### src/rtl/mem_arbiter.sv
// mem_arbiter: serialises IF fetches and EXE loads/stores onto the
// RAM2 controller token interface, with a one-entry fetch buffer.
//
// Ports
//   clk, rst (async, active-low)
//   if_req/if_addr -> if_ack/if_data         : fetch requester
//   exe_req/rd/wr/addr/wdata -> exe_ack/data  : load/store requester
//   need_to_work_*, mem_rd/wr, mem_addr_*,
//   mem_value_exe, mem_act                    : to controller
//   mem_act_back, *_work_done, *_result       : from controller
//   stall_if/stall_exe                        : combinational stalls
//   err                                       : sticky timeout flag
module mem_arbiter #(
  parameter int ADDR_W  = 18,
  parameter int DATA_W  = 16,
  parameter int TIMEOUT = 255
) (
  input  logic              clk,
  input  logic              rst,
  input  logic              if_req,
  input  logic [ADDR_W-1:0] if_addr,
  output logic              if_ack,
  output logic [DATA_W-1:0] if_data,
  input  logic              exe_req,
  input  logic              exe_rd,
  input  logic              exe_wr,
  input  logic [ADDR_W-1:0] exe_addr,
  input  logic [DATA_W-1:0] exe_wdata,
  output logic              exe_ack,
  output logic [DATA_W-1:0] exe_data,
  output logic              need_to_work_if,
  output logic              need_to_work_exe,
  output logic              mem_rd,
  output logic              mem_wr,
  output logic [ADDR_W-1:0] mem_addr_if,
  output logic [ADDR_W-1:0] mem_addr_exe,
  output logic [DATA_W-1:0] mem_value_exe,
  output logic [31:0]       mem_act,
  input  logic [31:0]       mem_act_back,
  input  logic              if_work_done,
  input  logic              exe_work_done,
  input  logic [DATA_W-1:0] if_result,
  input  logic [DATA_W-1:0] exe_result,
  output logic              stall_if,
  output logic              stall_exe,
  output logic              err
);

  localparam int CW = (TIMEOUT < 2) ? 1 : $clog2(TIMEOUT);

  typedef enum logic [1:0] {
    IDLE,
    EXE_WAIT,
    IF_WAIT
  } state_t;

  state_t              r_state;
  logic [CW-1:0]       r_cnt;
  logic                r_if_ack;
  logic [DATA_W-1:0]   r_if_data;
  logic                r_exe_ack;
  logic [DATA_W-1:0]   r_exe_data;
  logic                r_ntw_if;
  logic                r_ntw_exe;
  logic                r_mem_rd;
  logic                r_mem_wr;
  logic [ADDR_W-1:0]   r_addr_if;
  logic [ADDR_W-1:0]   r_addr_exe;
  logic [DATA_W-1:0]   r_value_exe;
  logic [31:0]         r_mem_act;
  logic                r_err;
  logic                r_fc_valid;
  logic [ADDR_W-1:0]   r_fc_addr;
  logic [DATA_W-1:0]   r_fc_data;

  logic w_exe_go;
  logic w_if_go;
  logic w_exe_store;
  logic w_fc_hit;
  logic w_fc_inv;
  logic w_tok_ok;
  logic w_tmo;

  // ack gating stops a held request relaunching in its own ack cycle
  assign w_exe_go    = exe_req & ~r_exe_ack;
  assign w_if_go     = if_req & ~r_if_ack;
  // rd wins when both strobes are set
  assign w_exe_store = exe_wr & ~exe_rd;
  assign w_fc_hit    = r_fc_valid & (r_fc_addr == if_addr);
  assign w_fc_inv    = r_fc_valid & (r_fc_addr == exe_addr);
  // a done flag only counts if it belongs to our current token
  assign w_tok_ok    = (mem_act_back == r_mem_act);
  assign w_tmo       = (r_cnt == CW'(TIMEOUT - 1));

  always_ff @(posedge clk or negedge rst) begin
    if (!rst) begin
      r_state     <= IDLE;
      r_cnt       <= '0;
      r_if_ack    <= 1'b0;
      r_if_data   <= '0;
      r_exe_ack   <= 1'b0;
      r_exe_data  <= '0;
      r_ntw_if    <= 1'b0;
      r_ntw_exe   <= 1'b0;
      r_mem_rd    <= 1'b0;
      r_mem_wr    <= 1'b0;
      r_addr_if   <= '0;
      r_addr_exe  <= '0;
      r_value_exe <= '0;
      r_mem_act   <= '0;
      r_err       <= 1'b0;
      r_fc_valid  <= 1'b0;
      r_fc_addr   <= '0;
      r_fc_data   <= '0;
    end else begin
      r_if_ack  <= 1'b0;
      r_exe_ack <= 1'b0;
      unique case (r_state)
        IDLE: begin
          if (w_exe_go) begin
            r_addr_exe  <= exe_addr;
            r_value_exe <= exe_wdata;
            r_mem_rd    <= exe_rd;
            r_mem_wr    <= w_exe_store;
            r_mem_act   <= r_mem_act + 32'd1;
            r_ntw_exe   <= 1'b1;
            r_cnt       <= '0;
            r_state     <= EXE_WAIT;
            if (w_exe_store && w_fc_inv)
              r_fc_valid <= 1'b0;
          end else if (w_if_go) begin
            if (w_fc_hit) begin
              r_if_ack  <= 1'b1;
              r_if_data <= r_fc_data;
            end else begin
              r_addr_if <= if_addr;
              r_mem_act <= r_mem_act + 32'd1;
              r_ntw_if  <= 1'b1;
              r_cnt     <= '0;
              r_state   <= IF_WAIT;
            end
          end
        end
        EXE_WAIT: begin
          if (exe_work_done && w_tok_ok) begin
            r_exe_data <= exe_result;
            r_exe_ack  <= 1'b1;
            r_ntw_exe  <= 1'b0;
            r_mem_rd   <= 1'b0;
            r_mem_wr   <= 1'b0;
            r_state    <= IDLE;
          end else if (w_tmo) begin
            r_err     <= 1'b1;
            r_ntw_exe <= 1'b0;
            r_mem_rd  <= 1'b0;
            r_mem_wr  <= 1'b0;
            r_state   <= IDLE;
          end else begin
            r_cnt <= r_cnt + CW'(1);
          end
        end
        IF_WAIT: begin
          if (if_work_done && w_tok_ok) begin
            r_if_data  <= if_result;
            r_if_ack   <= 1'b1;
            r_fc_addr  <= r_addr_if;
            r_fc_data  <= if_result;
            r_fc_valid <= 1'b1;
            r_ntw_if   <= 1'b0;
            r_state    <= IDLE;
          end else if (w_tmo) begin
            r_err    <= 1'b1;
            r_ntw_if <= 1'b0;
            r_state  <= IDLE;
          end else begin
            r_cnt <= r_cnt + CW'(1);
          end
        end
        default: r_state <= IDLE;
      endcase
    end
  end

  assign if_ack           = r_if_ack;
  assign if_data          = r_if_data;
  assign exe_ack          = r_exe_ack;
  assign exe_data         = r_exe_data;
  assign need_to_work_if  = r_ntw_if;
  assign need_to_work_exe = r_ntw_exe;
  assign mem_rd           = r_mem_rd;
  assign mem_wr           = r_mem_wr;
  assign mem_addr_if      = r_addr_if;
  assign mem_addr_exe     = r_addr_exe;
  assign mem_value_exe    = r_value_exe;
  assign mem_act          = r_mem_act;
  assign err              = r_err;
  assign stall_if         = if_req & ~r_if_ack;
  assign stall_exe        = exe_req & ~r_exe_ack;

endmodule
### config.mk
export PLATFORM = asap7
export DESIGN_NAME = mem_arbiter
export DESIGN_NICKNAME = d
export VERILOG_FILES = /design/src/rtl/mem_arbiter.sv
export SDC_FILE = /design/constraint.sdc
export NUM_CORES = 1
export LEC_CHECK = 0
export BUFFER_PORTS_ARGS = -buffer_cell BUFx2_ASAP7_75t_R
export CELL_PAD_IN_SITES_DETAIL_PLACEMENT = 0
export CELL_PAD_IN_SITES_GLOBAL_PLACEMENT = 1
export CORE_AREA = 0.8 0.8 21.7 21.9
export CORNER = BC
export CTS_CLUSTER_SIZE = 12
export DETAILED_ROUTE_END_ITERATION = 8
export DIE_AREA = 0 0 22.5 22.7
export PLACE_DENSITY_LB_ADDON = 0.1
export SYNTH_ARGS = -nofsm -noshare
export SYNTH_HDL_FRONTEND = slang
export SYNTH_SLANG_ARGS = --single-unit
### constraint.sdc
# times in ps, capacitances in fF
create_clock -name clk -period 320 [get_ports clk]
set_clock_uncertainty 15 [all_clocks]
set_input_delay 0 -clock clk [delete_from_list [all_inputs] [get_ports clk]]
set_output_delay 0 -clock clk [all_outputs]
set_load 0.5 [all_outputs]
* Word-level counts from Yosys, hierarchy flattened
Index checks and enable logic that the tools add are counted.
** Storage, ports and cells
- Word-level logic and storage cells :: 121
- Register bits :: 168
- Output and inout port bits :: 125
** Operators by class
- Reductions and logical operators :: 21
- Mux-type cells :: 50
- Eq/ne operators :: 20
- Bitwise gates (word level) :: 10
- Add/subtract/negate cells :: 2
** Operators with widths (number)
- two-way mux 32 bit :: 3
- two-way mux 16 bit :: 4
- two-way mux 8 bit :: 6
- == test 18 bit :: 2
- adder 32 x 1 -> 32 bit, second input constant :: 1
- == test 32 bit :: 1
- one-hot mux 16 bit (2 select lines) :: 1
- one-hot mux 8 bit (3 select lines) :: 1
- two-way mux 1 bit :: 21
- != test 2 bit, second input constant :: 10
- AND reduction 5 bit :: 3
- one-hot mux 1 bit (2 select lines) :: 7
- two-way mux 2 bit :: 6
- != test 3 bit, second input constant :: 4
- AND reduction 3 bit :: 3
- adder 8 x 1 -> 8 bit, second input constant :: 1
- == test 8 bit, second input constant :: 1
- AND reduction 2 bit :: 4
- AND reduction 4 bit :: 2
- nonzero test 2 bit :: 4
- one-hot mux 2 bit (3 select lines) :: 1
- bitwise AND 1 bit :: 5
- NOT 1 bit :: 5
- logical AND 1 bit :: 3
- other kinds (4) :: 4

* Logic depth before layout (Yosys ltp)
Gate-level depths: netlist of the first run.
- Depth after elaboration :: 6
- Gate-level depth with buffers :: 10
- Gate-level depth less buffers :: 7

* Worst setup path after synthesis of the first run
OpenSTA, ideal clock, no wires.
- Path kind :: register -> register
- Start point :: register r_mem_act[1], in the netlist mem_act[1]
- End point :: register r_mem_act[30], in the netlist mem_act[30]
- Cell stages (with the launch flop) :: 8
- Setup time :: 15.2 ps
- Path buffers :: 1
- Data required time :: 289.8 ps
- Period minus slack after synthesis :: 267.4 ps
- Slack :: 52.6 ps
- Arrival :: 237.1 ps
- Cell sequence :: DFFASRHQNx1 OR4x1 OR3x1 BUFx6f OR4x1 OR3x1 OR5x1 XNOR2x1
** Between the ends
- Word-level cells in the longest chain between the ends :: 4
** Ends and longest elaborated chain
- start: declaration :: RTL line 70 : logic [31:0] r_mem_act;
- start signal: assignment :: RTL line 125 : r_mem_act <= r_mem_act + 32'd1;
- start signal: assignment :: RTL line 137 : r_mem_act <= r_mem_act + 32'd1;
- adder 32 x 1 -> 32 bit * :: RTL line 125, 137
- two-way mux 32 bit :: RTL line 132 : if (w_fc_hit) begin
- two-way mux 32 bit :: RTL line 131 : end else if (w_if_go) begin
- two-way mux 32 bit * :: RTL line 120 : if (w_exe_go) begin
Every way passes the cells marked *; elsewhere a longest branch is shown, timed or not. The select of a mux whose other input is x is not followed.
A chain may end at the register's enable or synchronous reset.

* Final worst setup path of the first run
- Start point :: register r_mem_act[21], in the netlist mem_act[21]
- End point :: register r_fc_data[9]
** Between the ends
- Word-level cells in the longest chain between the ends :: 3
** Ends and longest elaborated chain
- == test 32 bit :: RTL line 92 : assign w_tok_ok = (mem_act_back == r_mem_act);
- logical AND 1 bit :: RTL line 163 : if (if_work_done && w_tok_ok) begin
- AND reduction 2 bit (no source line)
- end signal: assignment :: RTL line 167 : r_fc_data <= if_result;
- end: declaration :: RTL line 74 : logic [DATA_W-1:0] r_fc_data;
Every way passes these cells.

==> qor.yml, run 1 <==
status: "finished clean"
critPathLaunchType: "flop"
clk_pin_slew_ps: 14
cts_setup_buffers: 0
syn_to_final_growth_pct: 56.60
worstHoldPathType: "input port to async pin"
seq_area_frac_synth_pct: 49.28
cp.required_ps: 365
worst_slack_ps: 28.49
wl_m4_um: 282
p_leak_nw: 116.0
fin_setup_tns_ps: 0
cp_slowest_cell: "DFFASRHQNx1"
ys_seq_elements: 168
max_freq_ghz: 3.430
rsz0062_at_grt: "false"
die_h_um: 22.70
tightest_slew_ps: 113.1
cts_root_buf: "BUFx4"
synthCells: 886
final_cell_mix: "BUFx2, INVx1, DFFASRHQNx1, TIEHIx1, AO21x1"
reg2regPathDepth: 8
grt_usage_pct: 8.489
cts_buffers: 17
drt_iter0_drc: 180
synth_warnings: 1
end_kind: "flop"
cpPeakStageDelay_ps: 55
ir_drop_uv: 5266
grt_max_degree: 53
clk_path_buf_depth: 2
drv_cap: 0
grt_pass1_wl_um: 5390
ios: 249
htreeDepth: 4
postCtsResizedCells: 0
layout_commonest_cell: "BUFx2"
rows: 78
clock_latency_ps: 65
avgSynthCellArea_sq_um: 0.1459
crit_type: "flop to flop"
nNetsFinal: 1957
period_share_pct: 91.10
wl_m2_um: 1528
reg2reg_from: "mem_act[21]$_DFFE_PN0P_"
syn_area_sq_um: 129.2
post_drt_wl_per_cell_um: 1.870
num_antenna_cells: 0
final-setup-viol-count: 0
finalWirelength_um: 3744
worstPathMaxFanout: 33
drt-vias-per-instance: 5.779
power_density_nw_per_um2: 14110
io_buffers: 248
die_area_sq_um: 510.8
firstDrtPassIters: 3
cts_tree: "built"
period_needed_ps: 291.5
synth_cell_type_count: 31
gp_congestion: 0.5370
place_hpwl_um: 2572
path_cells: "XOR2x2 -> AND4x1 -> AND5x1 -> AND4x2 -> BUFx6f -> NOR2x1 -> AO21x1 -> BUFx2"
postRouteAntennaNets: 0
critPathArrivalTime_ps: 336
drv_slew: 0
r2r_slack_ps: 28
drc: 0
die_w_um: 22.50
grt_pass1_vias: 10170
cts.sinks: 168
drive_gt1_share_pct: 56.61
start_util_pct: 29.44
vias: 11570
slew_headroom_pct: 64.67
final-hold-violation-count: 0
r2r_end: "r_fc_data[9]$_DFFE_PN0P_"
fp.coreArea_sq_um: 439.0
overflow: 0
place_ws_ps: 48.42
wl_m3_um: 1794
[synth_stat cells, drive strengths merged]
cell       count  area share, %
TIEHI          1          0.034
OA222          1           0.14
DFFASRHQN    168             49
OR4           21            1.7
XNOR2         40            5.0
AND3          12           0.81
INV          177            6.0
AO32           3           0.27
AND2          49            3.3
NOR2          36            2.4
OAI22          1           0.11
AO221          1           0.11
OA21          58            4.6
OA31           2           0.34
XOR2          49            6.1
OA211          5           0.45
NOR3           4           0.50
AO22           4           0.41
OR5           11           0.99
BUF           42            2.5
AOI22         18            2.0
NAND2         43            2.9
OAI21         10           0.90
OR2            6           0.41
AO21          76            5.1
AND4          22            1.7
OR3           21            1.4
AND5           5           0.45
[state kept, by name, indices dropped and copies added, names as in the netlist, 2 cells and up]
signal / flops
mem_addr_exe: 18
if_data: 16
exe_data: 16
mem_addr_if: 18
mem_act: 32
r_fc_data: 16
r_cnt: 8
r_state: 2
mem_value_exe: 16
r_fc_addr: 18
[layout make-up]
cell class	instances	area (sq um)
Clock inverter	9	0.7727
Fill cell	2412	236.6
Tie cell	168	7.348
Tap cell	156	4.549
Sequential cell	168	63.69
Inverter	177	7.742
Timing Repair Buffer	803	59.44
Multi-Input combinational cell	498	54.53
Clock buffer	23	4.316
[where the power goes]
part	leakage [nW]	switching [mW]	internal, mW
clock network	4.58	0.322	0.386
logic	92.4	0.489	0.693
registers	19.0	0.117	0.849
[cell families (layout without fill, tap and decap cells)]
| group | after synthesis | in the layout | synth area share [%] |
|---|---|---|---|
| flops | 168 | 168 | 49.28 |
| buf+inv | 219 | 1012 | 8.506 |
| compound gates | 179 | 179 | 14.49 |
| simple gates | 230 | 230 | 16.64 |
| xor+xnor | 89 | 89 | 11.06 |
| other cells | 1 | 168 | 0.03384 |
[worst max path at each step]
stage / from / to / slack [ps] / cells past startpoint
3_5_place_dp: mem_act[21]$_DFFE_PN0P_ / r_fc_data[10]$_DFFE_PN0P_ / 48 / 7
4_1_cts: mem_act[21]$_DFFE_PN0P_ / r_fc_data[9]$_DFFE_PN0P_ / 34 / 8
5_1_grt: mem_act[13]$_DFFE_PN0P_ / if_data[11]$_DFFE_PN0P_ / 23 / 8
3_3_place_gp: mem_act[21]$_DFFE_PN0P_ / r_fc_addr[17]$_DFFE_PN0P_ / 50 / 6
6_report: mem_act[21]$_DFFE_PN0P_ / r_fc_data[9]$_DFFE_PN0P_ / 28 / 8
2_1_floorplan: mem_act[1]$_DFFE_PN0P_ / mem_act[30]$_DFFE_PN0P_ / 53 / 7
[what timing repair did]
item | CTS | global route
endpoints found under the hold margin | 280 | 87
setup endpoints to repair | 0 | 0
hold buffers | 297 | 237
[worst max-delay path: cells and delay by family, from the launching register on]
| kind | cells | cell delay [ps] |
|---|---|---|
| compound gates | 1 | 17 |
| xor+xnor | 1 | 29 |
| buf+inv | 2 | 44 |
| flops | 1 | 55 |
| simple gates | 4 | 113 |
[through the flow]
| stage | power [mW] | util [%] | instance area [sq um] | std cells | hold WS [ps] |
|---|---|---|---|---|---|
| 3_5_place_dp | 1.879 | 36.08 | 158.4 | 1436 | -1.280 |
| 5_1_grt | 2.972 | 46.10 | 202.4 | 2002 | -0.2878 |
| 6_report | 2.856 | 46.10 | 202.4 | 2002 | 3.347 |
| 2_1_floorplan | 1.585 | - | 136.5 | 1053 | -31.90 |
| 4_1_cts | 2.765 | 42.17 | 185.1 | 1765 | -58.31 |
| 3_3_place_gp | 1.881 | 36.08 | 158.4 | 1436 | -2.093 |
[layer usage]
layer	vias up	track usage (%)	part of all wire (%)
M6	2	0	0
M7	-	0	0
M1	4564	-	-
M2	6309	19.75	41
M4	150	2.877	7.5
M5	2	2.842	3.7
M3	543	16.35	48
Power figures use the tool's default switching activity.
==> run 2: changes to the inputs <==
--- a/config.mk
+++ b/config.mk
@@ -14,6 +14,7 @@
 export DETAILED_ROUTE_END_ITERATION = 8
 export DIE_AREA = 0 0 22.5 22.7
 export PLACE_DENSITY_LB_ADDON = 0.1
+export REMOVE_ABC_BUFFERS = 1
 export SYNTH_ARGS = -nofsm -noshare
 export SYNTH_HDL_FRONTEND = slang
 export SYNTH_SLANG_ARGS = --single-unit
==> qor.yml, run 2 (synthesized netlist as in run 1, its figures left out) <==
firstDrtPassIters: 3  # unchanged
clock_latency_ps: 65  # about the same
rows: 78  # unchanged
status: "finished clean"
grt_pass1_vias: 9924  # -2.4%
cpMostUsedCell: "BUFx6f"
fillers: 2403  # -0.37%
vias: 11610  # +0.33%
grt_pass1_wl_um: 5254  # -2.5%
dpl-instance-area_sq_um: 158.3  # about the same
tightest_slew_ps: 88.33  # -24.73 ps
finalWirelength_um: 3679  # -1.7%
layout_commonest_cell: "BUFx2"
drc: 0  # unchanged
final-setup-viol-count: 0  # unchanged
worstPathMaxFanout: 23  # -30%
die_h_um: 22.70  # unchanged
critPathLaunchType: "flop"
post_drt_wl_per_cell_um: 1.839  # -1.7%
fin_setup_tns_ps: 0  # unchanged
slew_headroom_pct: 72.40  # +7.7 points
die_w_um: 22.50  # unchanged
place_ws_ps: 41.01  # -7.407 ps
drt-vias-per-instance: 5.801  # +0.38%
syn_to_final_growth_pct: 56.33
worst_slack_ps: 26.75  # -1.747 ps
gp_congestion: 0.5377  # +0.13%
drv_slew: 0  # unchanged
drt_iter0_drc: 143  # -21%
fp.coreArea_sq_um: 439.0  # unchanged
overflow: 0  # unchanged
crit_buf_inv: 3  # +1
cpPeakStageDelay_ps: 53  # -2 ps
grt_usage_pct: 8.241  # -0.25 points
path_cells: "XOR2x2 -> AND4x1 -> AND5x1 -> AND4x2 -> BUFx6f -> BUFx6f -> AOI22x1 -> OA21x2 -> BUFx2"
crit_type: "flop to flop"
largest_register_ffs: 32  # unchanged
rsz0062_at_grt: "false"
period_share_pct: 91.64  # +0.55 points
critPathArrivalTime_ps: 337  # about the same
drive_gt1_share_pct: 56.59  # about the same
start_util_pct: 29.44  # unchanged
final-hold-violation-count: 0  # unchanged
max_freq_ghz: 3.410  # -0.60%
cts_tree: "built"
worst_hold_slack_ps: 3.071  # -0.2767 ps
cp.required_ps: 364  # about the same
worstHoldPathType: "input port to flop"
cts.sinks: 168  # unchanged
clk_pin_slew_ps: 12  # -2 ps
final_area_sq_um: 202.0  # -0.17%
p_leak_nw: 115.7  # -0.27%
die_area_sq_um: 510.8  # unchanged
num_antenna_cells: 0  # unchanged
grt_max_degree: 45  # -15%
end_kind: "flop"
postRouteAntennaNets: 0  # unchanged
ios: 249  # unchanged
place_hpwl_um: 2488  # -3.2%
final_cell_mix: "BUFx2, INVx1, DFFASRHQNx1, TIEHIx1, AO21x1"
cts_buffers: 17  # unchanged
cts_root_buf: "BUFx4"
htreeDepth: 4  # unchanged
drv_cap: 0  # unchanged
clk_path_buf_depth: 2  # unchanged
cp_slowest_cell: "DFFASRHQNx1"
ir_drop_uv: 4767  # -9.5%
period_needed_ps: 293.3  # +1.747 ps
nNetsFinal: 1960  # +0.15%
final_util_pct: 46.02  # -0.080 points
io_buffers: 248  # unchanged
cpLargestDelayFamily: "simple AND/OR/NAND/NOR gates"
power_density_nw_per_um2: 13940  # -1.2%
cts_setup_buffers: 0  # unchanged
[run 2: final cells by class]
class	instances	area (sq um)	area share, %
tap	156	4.549	2.252
sequential	168	63.69	31.52
inverter	177	7.742	3.832
clock inverter	3	0.2187	0.1082
multi-input combinational	498	54.53	26.99
clock buffer	25	4.359	2.158
timing repair buffer	806	59.60	29.50
tie	168	7.348	3.637
[run 2: where the power goes]
group          switching (mW)  leakage [nW]  total [mW]  internal (mW)
Sequential              0.115          19.0       0.965          0.850
Clock                   0.291          4.14       0.663          0.371
Combinational           0.492          92.5        1.19          0.697
Total                   0.898           116        2.82           1.92
[run 2: worst min-delay path, delay by kind of cell]
| kind | cells | cell delay, ps |
|---|---|---|
| xor gates and xnor gates | 1 | 19 |
| buffers and inverters | 2 | 23 |
| and+or+nand+nor | 3 | 51 |
[run 2: metrics by stage]
stage	instances	total power, mW
after CTS	1759	2.703
after global routing	2001	2.934
after detailed placement	1436	1.880
after global placement	1436	1.881
after floorplan	1011	1.560
final	2001	2.817
[run 2: final timing paths]
path | startpoint | endpoint | slack [ps] | cells after the start
setup / recovery | mem_act[24]$_DFFE_PN0P_ | if_data[13]$_DFFE_PN0P_ | 27 | 9
hold / removal | mem_act_back[29] | exe_ack$_DFF_PN0_ | 3 | 6
setup reg to reg | mem_act[24]$_DFFE_PN0P_ | if_data[13]$_DFFE_PN0P_ | 27 | 9
hold reg to reg | err$_DFFE_PN0P_ | err$_DFFE_PN0P_ | 32 | 2
max in group asynchronous | rst | mem_value_exe[0]$_DFFE_PN0P_ | 199 | 9
min in group asynchronous | rst | mem_act[20]$_DFFE_PN0P_ | 13 | 8
[run 2: what timing repair did]
item | in CTS | in global routing
hold endpoints to repair | 281 | 78
gates resized for setup | 0 | 0
hold buffers | 295 | 242
[run 2: layer usage]
metal	wire length [um]	part of all wire, %	global-route usage [%]	vias to the layer above
M1	-	-	-	4567
M2	1497	41	18.78	6371
M3	1815	49	16.41	530
M4	254	6.9	2.786	140
M5	111	3.0	2.446	0
M6	0	0	0	0
M7	0	0	0	-
==> run 3: changes to the inputs <==
--- a/config.mk
+++ b/config.mk
@@ -6,13 +6,13 @@
 export NUM_CORES = 1
 export LEC_CHECK = 0
 export BUFFER_PORTS_ARGS = -buffer_cell BUFx2_ASAP7_75t_R
-export CELL_PAD_IN_SITES_DETAIL_PLACEMENT = 0
-export CELL_PAD_IN_SITES_GLOBAL_PLACEMENT = 1
-export CORE_AREA = 0.8 0.8 21.7 21.9
+export CELL_PAD_IN_SITES_DETAIL_PLACEMENT = 1
+export CELL_PAD_IN_SITES_GLOBAL_PLACEMENT = 2
+export CORE_AREA = 0.8 0.8 27.7 17.2
 export CORNER = BC
 export CTS_CLUSTER_SIZE = 12
 export DETAILED_ROUTE_END_ITERATION = 8
-export DIE_AREA = 0 0 22.5 22.7
+export DIE_AREA = 0 0 28.5 18
 export PLACE_DENSITY_LB_ADDON = 0.1
 export REMOVE_ABC_BUFFERS = 1
 export SYNTH_ARGS = -nofsm -noshare
==> qor.yml, run 3 (synthesized netlist as in run 1, its figures left out) <==
status: "finished clean"
worstPathMaxFanout: 24  # +4.3%
cp_slowest_cell: "DFFASRHQNx1"
grt_usage_pct: 8.735  # +0.49 points
critPathArrivalTime_ps: 340  # +2 ps
gp_congestion: 0.5555  # +3.3%
ir_drop_uv: 6996  # +47%
postCtsResizedCells: 0  # unchanged
postRouteAntennaNets: 0  # unchanged
grt_pass1_vias: 10640  # +7.2%
ios: 249  # unchanged
rsz0062_at_grt: "false"
htreeDepth: 4  # unchanged
period_share_pct: 93.70  # +2.1 points
p_leak_nw: 115.9  # +0.25%
die_w_um: 28.50  # +27%
dpl-instance-area_sq_um: 158.2  # about the same
overflow: 0  # unchanged
cts.sinks: 168  # unchanged
layout_commonest_cell: "BUFx2"
period_needed_ps: 299.9  # +6.601 ps
die_h_um: 18  # -21%
reg2regPathDepth: 8  # -1
final_util_pct: 46.55  # +0.52 points
syn_to_final_growth_pct: 56.59
tightest_slew_ps: 221.7  # +133.3 ps
cts_root_buf: "BUFx8"
clk_path_buf_depth: 2  # unchanged
clk_pin_slew_ps: 17  # +5 ps
drv_slew: 0  # unchanged
cpPeakStageDelay_ps: 55  # +2 ps
power_density_nw_per_um2: 15400  # +10%
nNetsFinal: 1918  # -2.1%
slew_headroom_pct: 30.73  # -42 points
finalWirelength_um: 4000  # +8.7%
cp.required_ps: 360  # -4 ps
path_cells: "XOR2x2 -> AND4x1 -> AND5x1 -> AND4x2 -> BUFx6f -> AOI22x1 -> OA21x2 -> BUFx2"
worstSetupEndpoint: "if_data[14]$_DFFE_PN0P_"
cts_setup_buffers: 0  # unchanged
final-setup-viol-count: 0  # unchanged
drt_iter0_drc: 203  # +42%
crit_buf_inv: 2  # -1
end_kind: "flop"
drive_gt1_share_pct: 55.67  # -0.91 points
crit_type: "flop to flop"
reg2reg_from: "mem_act[21]$_DFFE_PN0P_"
wl_m4_um: 215  # -15%
final_area_sq_um: 202.4  # +0.17%
worstHoldPathType: "input port to flop"
largest_register_ffs: 32  # unchanged
final_cell_mix: "BUFx2, INVx1, DFFASRHQNx1, TIEHIx1, AO21x1"
vias: 11670  # +0.52%
fp.coreArea_sq_um: 434.8  # -0.96%
drt-vias-per-instance: 5.959  # +2.7%
r2r_slack_ps: 20  # -7 ps
cpLargestDelayFamily: "simple AND/OR/NAND/NOR gates"
cp.depth: 8  # -1
grt_pass1_wl_um: 5615  # +6.9%
grt_max_degree: 53  # +18%
rows: 60  # -23%
io_buffers: 248  # unchanged
die_area_sq_um: 513.0  # +0.44%
wl_m3_um: 1914  # +5.5%
drc: 0  # unchanged
instances_no_fill: 1958  # -2.1%
cts_buffers: 17  # unchanged
cts_tree: "built"
post_drt_wl_per_cell_um: 2.043  # +11%
dp_cells: 1433  # -0.21%
clock_latency_ps: 66  # about the same
r2r_end: "if_data[14]$_DFFE_PN0P_"
final-hold-violation-count: 0  # unchanged
critPathLaunchType: "flop"
firstDrtPassIters: 4  # +1
wl_m2_um: 1677  # +12%
start_util_pct: 29.72  # +0.28 points
drv_cap: 0  # unchanged
worst_hold_slack_ps: 1.040  # -2.030 ps
place_hpwl_um: 2615  # +5.1%
num_antenna_cells: 0  # unchanged
worst_slack_ps: 20.14  # -6.601 ps
startpoint: "mem_act[21]$_DFFE_PN0P_"
place_ws_ps: 40.83  # -0.1822 ps
max_freq_ghz: 3.335  # -2.2%
hold_buffers: 294  # -0.34%
==> run 3: cell count changes in the layout (fill, tap and decap cells not counted), sizes merged <==
cell,before,now
INV,180,184
CKINVDC,0,5
BUF,831,784
==> run 3: per-stage QoR <==
stage               TNS [ps]  total power, mW
finish                     0            3.117
floorplan              -6684            1.560
detailed placement         0            1.887
CTS                        0            3.018
global route               0            3.229
global placement           0            1.887
==> run 3: report_power, final <==
group,internal [mW],total (mW),switching (mW)
sequential,0.850,0.968,0.118
clock,0.556,0.953,0.397
combinational,0.694,1.20,0.501
total,2.10,3.12,1.02
==> run 3: final cells by class <==
type	instances	area, sq um
Clock buffer	20	5.890
Timing Repair Buffer	764	56.47
Tie cell	168	7.348
Tap cell	151	4.403
Clock inverter	12	2.304
Sequential cell	168	63.69
Multi-Input combinational cell	498	54.53
Inverter	177	7.742
Fill cell	3099	232.4
==> run 3: worst min-delay path, cell delays in order <==
cell and delay (ps):
BUFx2 10, BUFx2 14, BUFx2 13, AND2x2 14, BUFx2 12, AO21x1 12, BUFx2 12
==> run 3: routing by layer <==
layer  global-route usage (%)  share of wire, %  vias up
M7                          0                 0        -
M6                          0                 0        0
M5                      2.978               4.8        2
M4                      2.263               5.4      212
M3                      16.81                48      556
M2                      20.86                42     6411
M1                          -                 -     4487
==> run 3: worst min-delay path by stage <==
| stage | startpoint | endpoint | slack [ps] | cells after the start |
|---|---|---|---|---|
| 2_1_floorplan | rst | err$_DFFE_PN0P_ | -32 | 0 |
| 3_3_place_gp | exe_result[1] | exe_data[1]$_DFFE_PN0P_ | -0.2 | 2 |
| 3_5_place_dp | exe_result[1] | exe_data[1]$_DFFE_PN0P_ | -0.07 | 2 |
| 4_1_cts | exe_addr[17] | mem_addr_exe[17]$_DFFE_PN0P_ | -52 | 3 |
| 5_1_grt | if_addr[8] | mem_addr_if[8]$_DFFE_PN0P_ | 0.4 | 7 |
| 6_report | exe_addr[12] | mem_addr_exe[12]$_DFFE_PN0P_ | 1 | 7 |
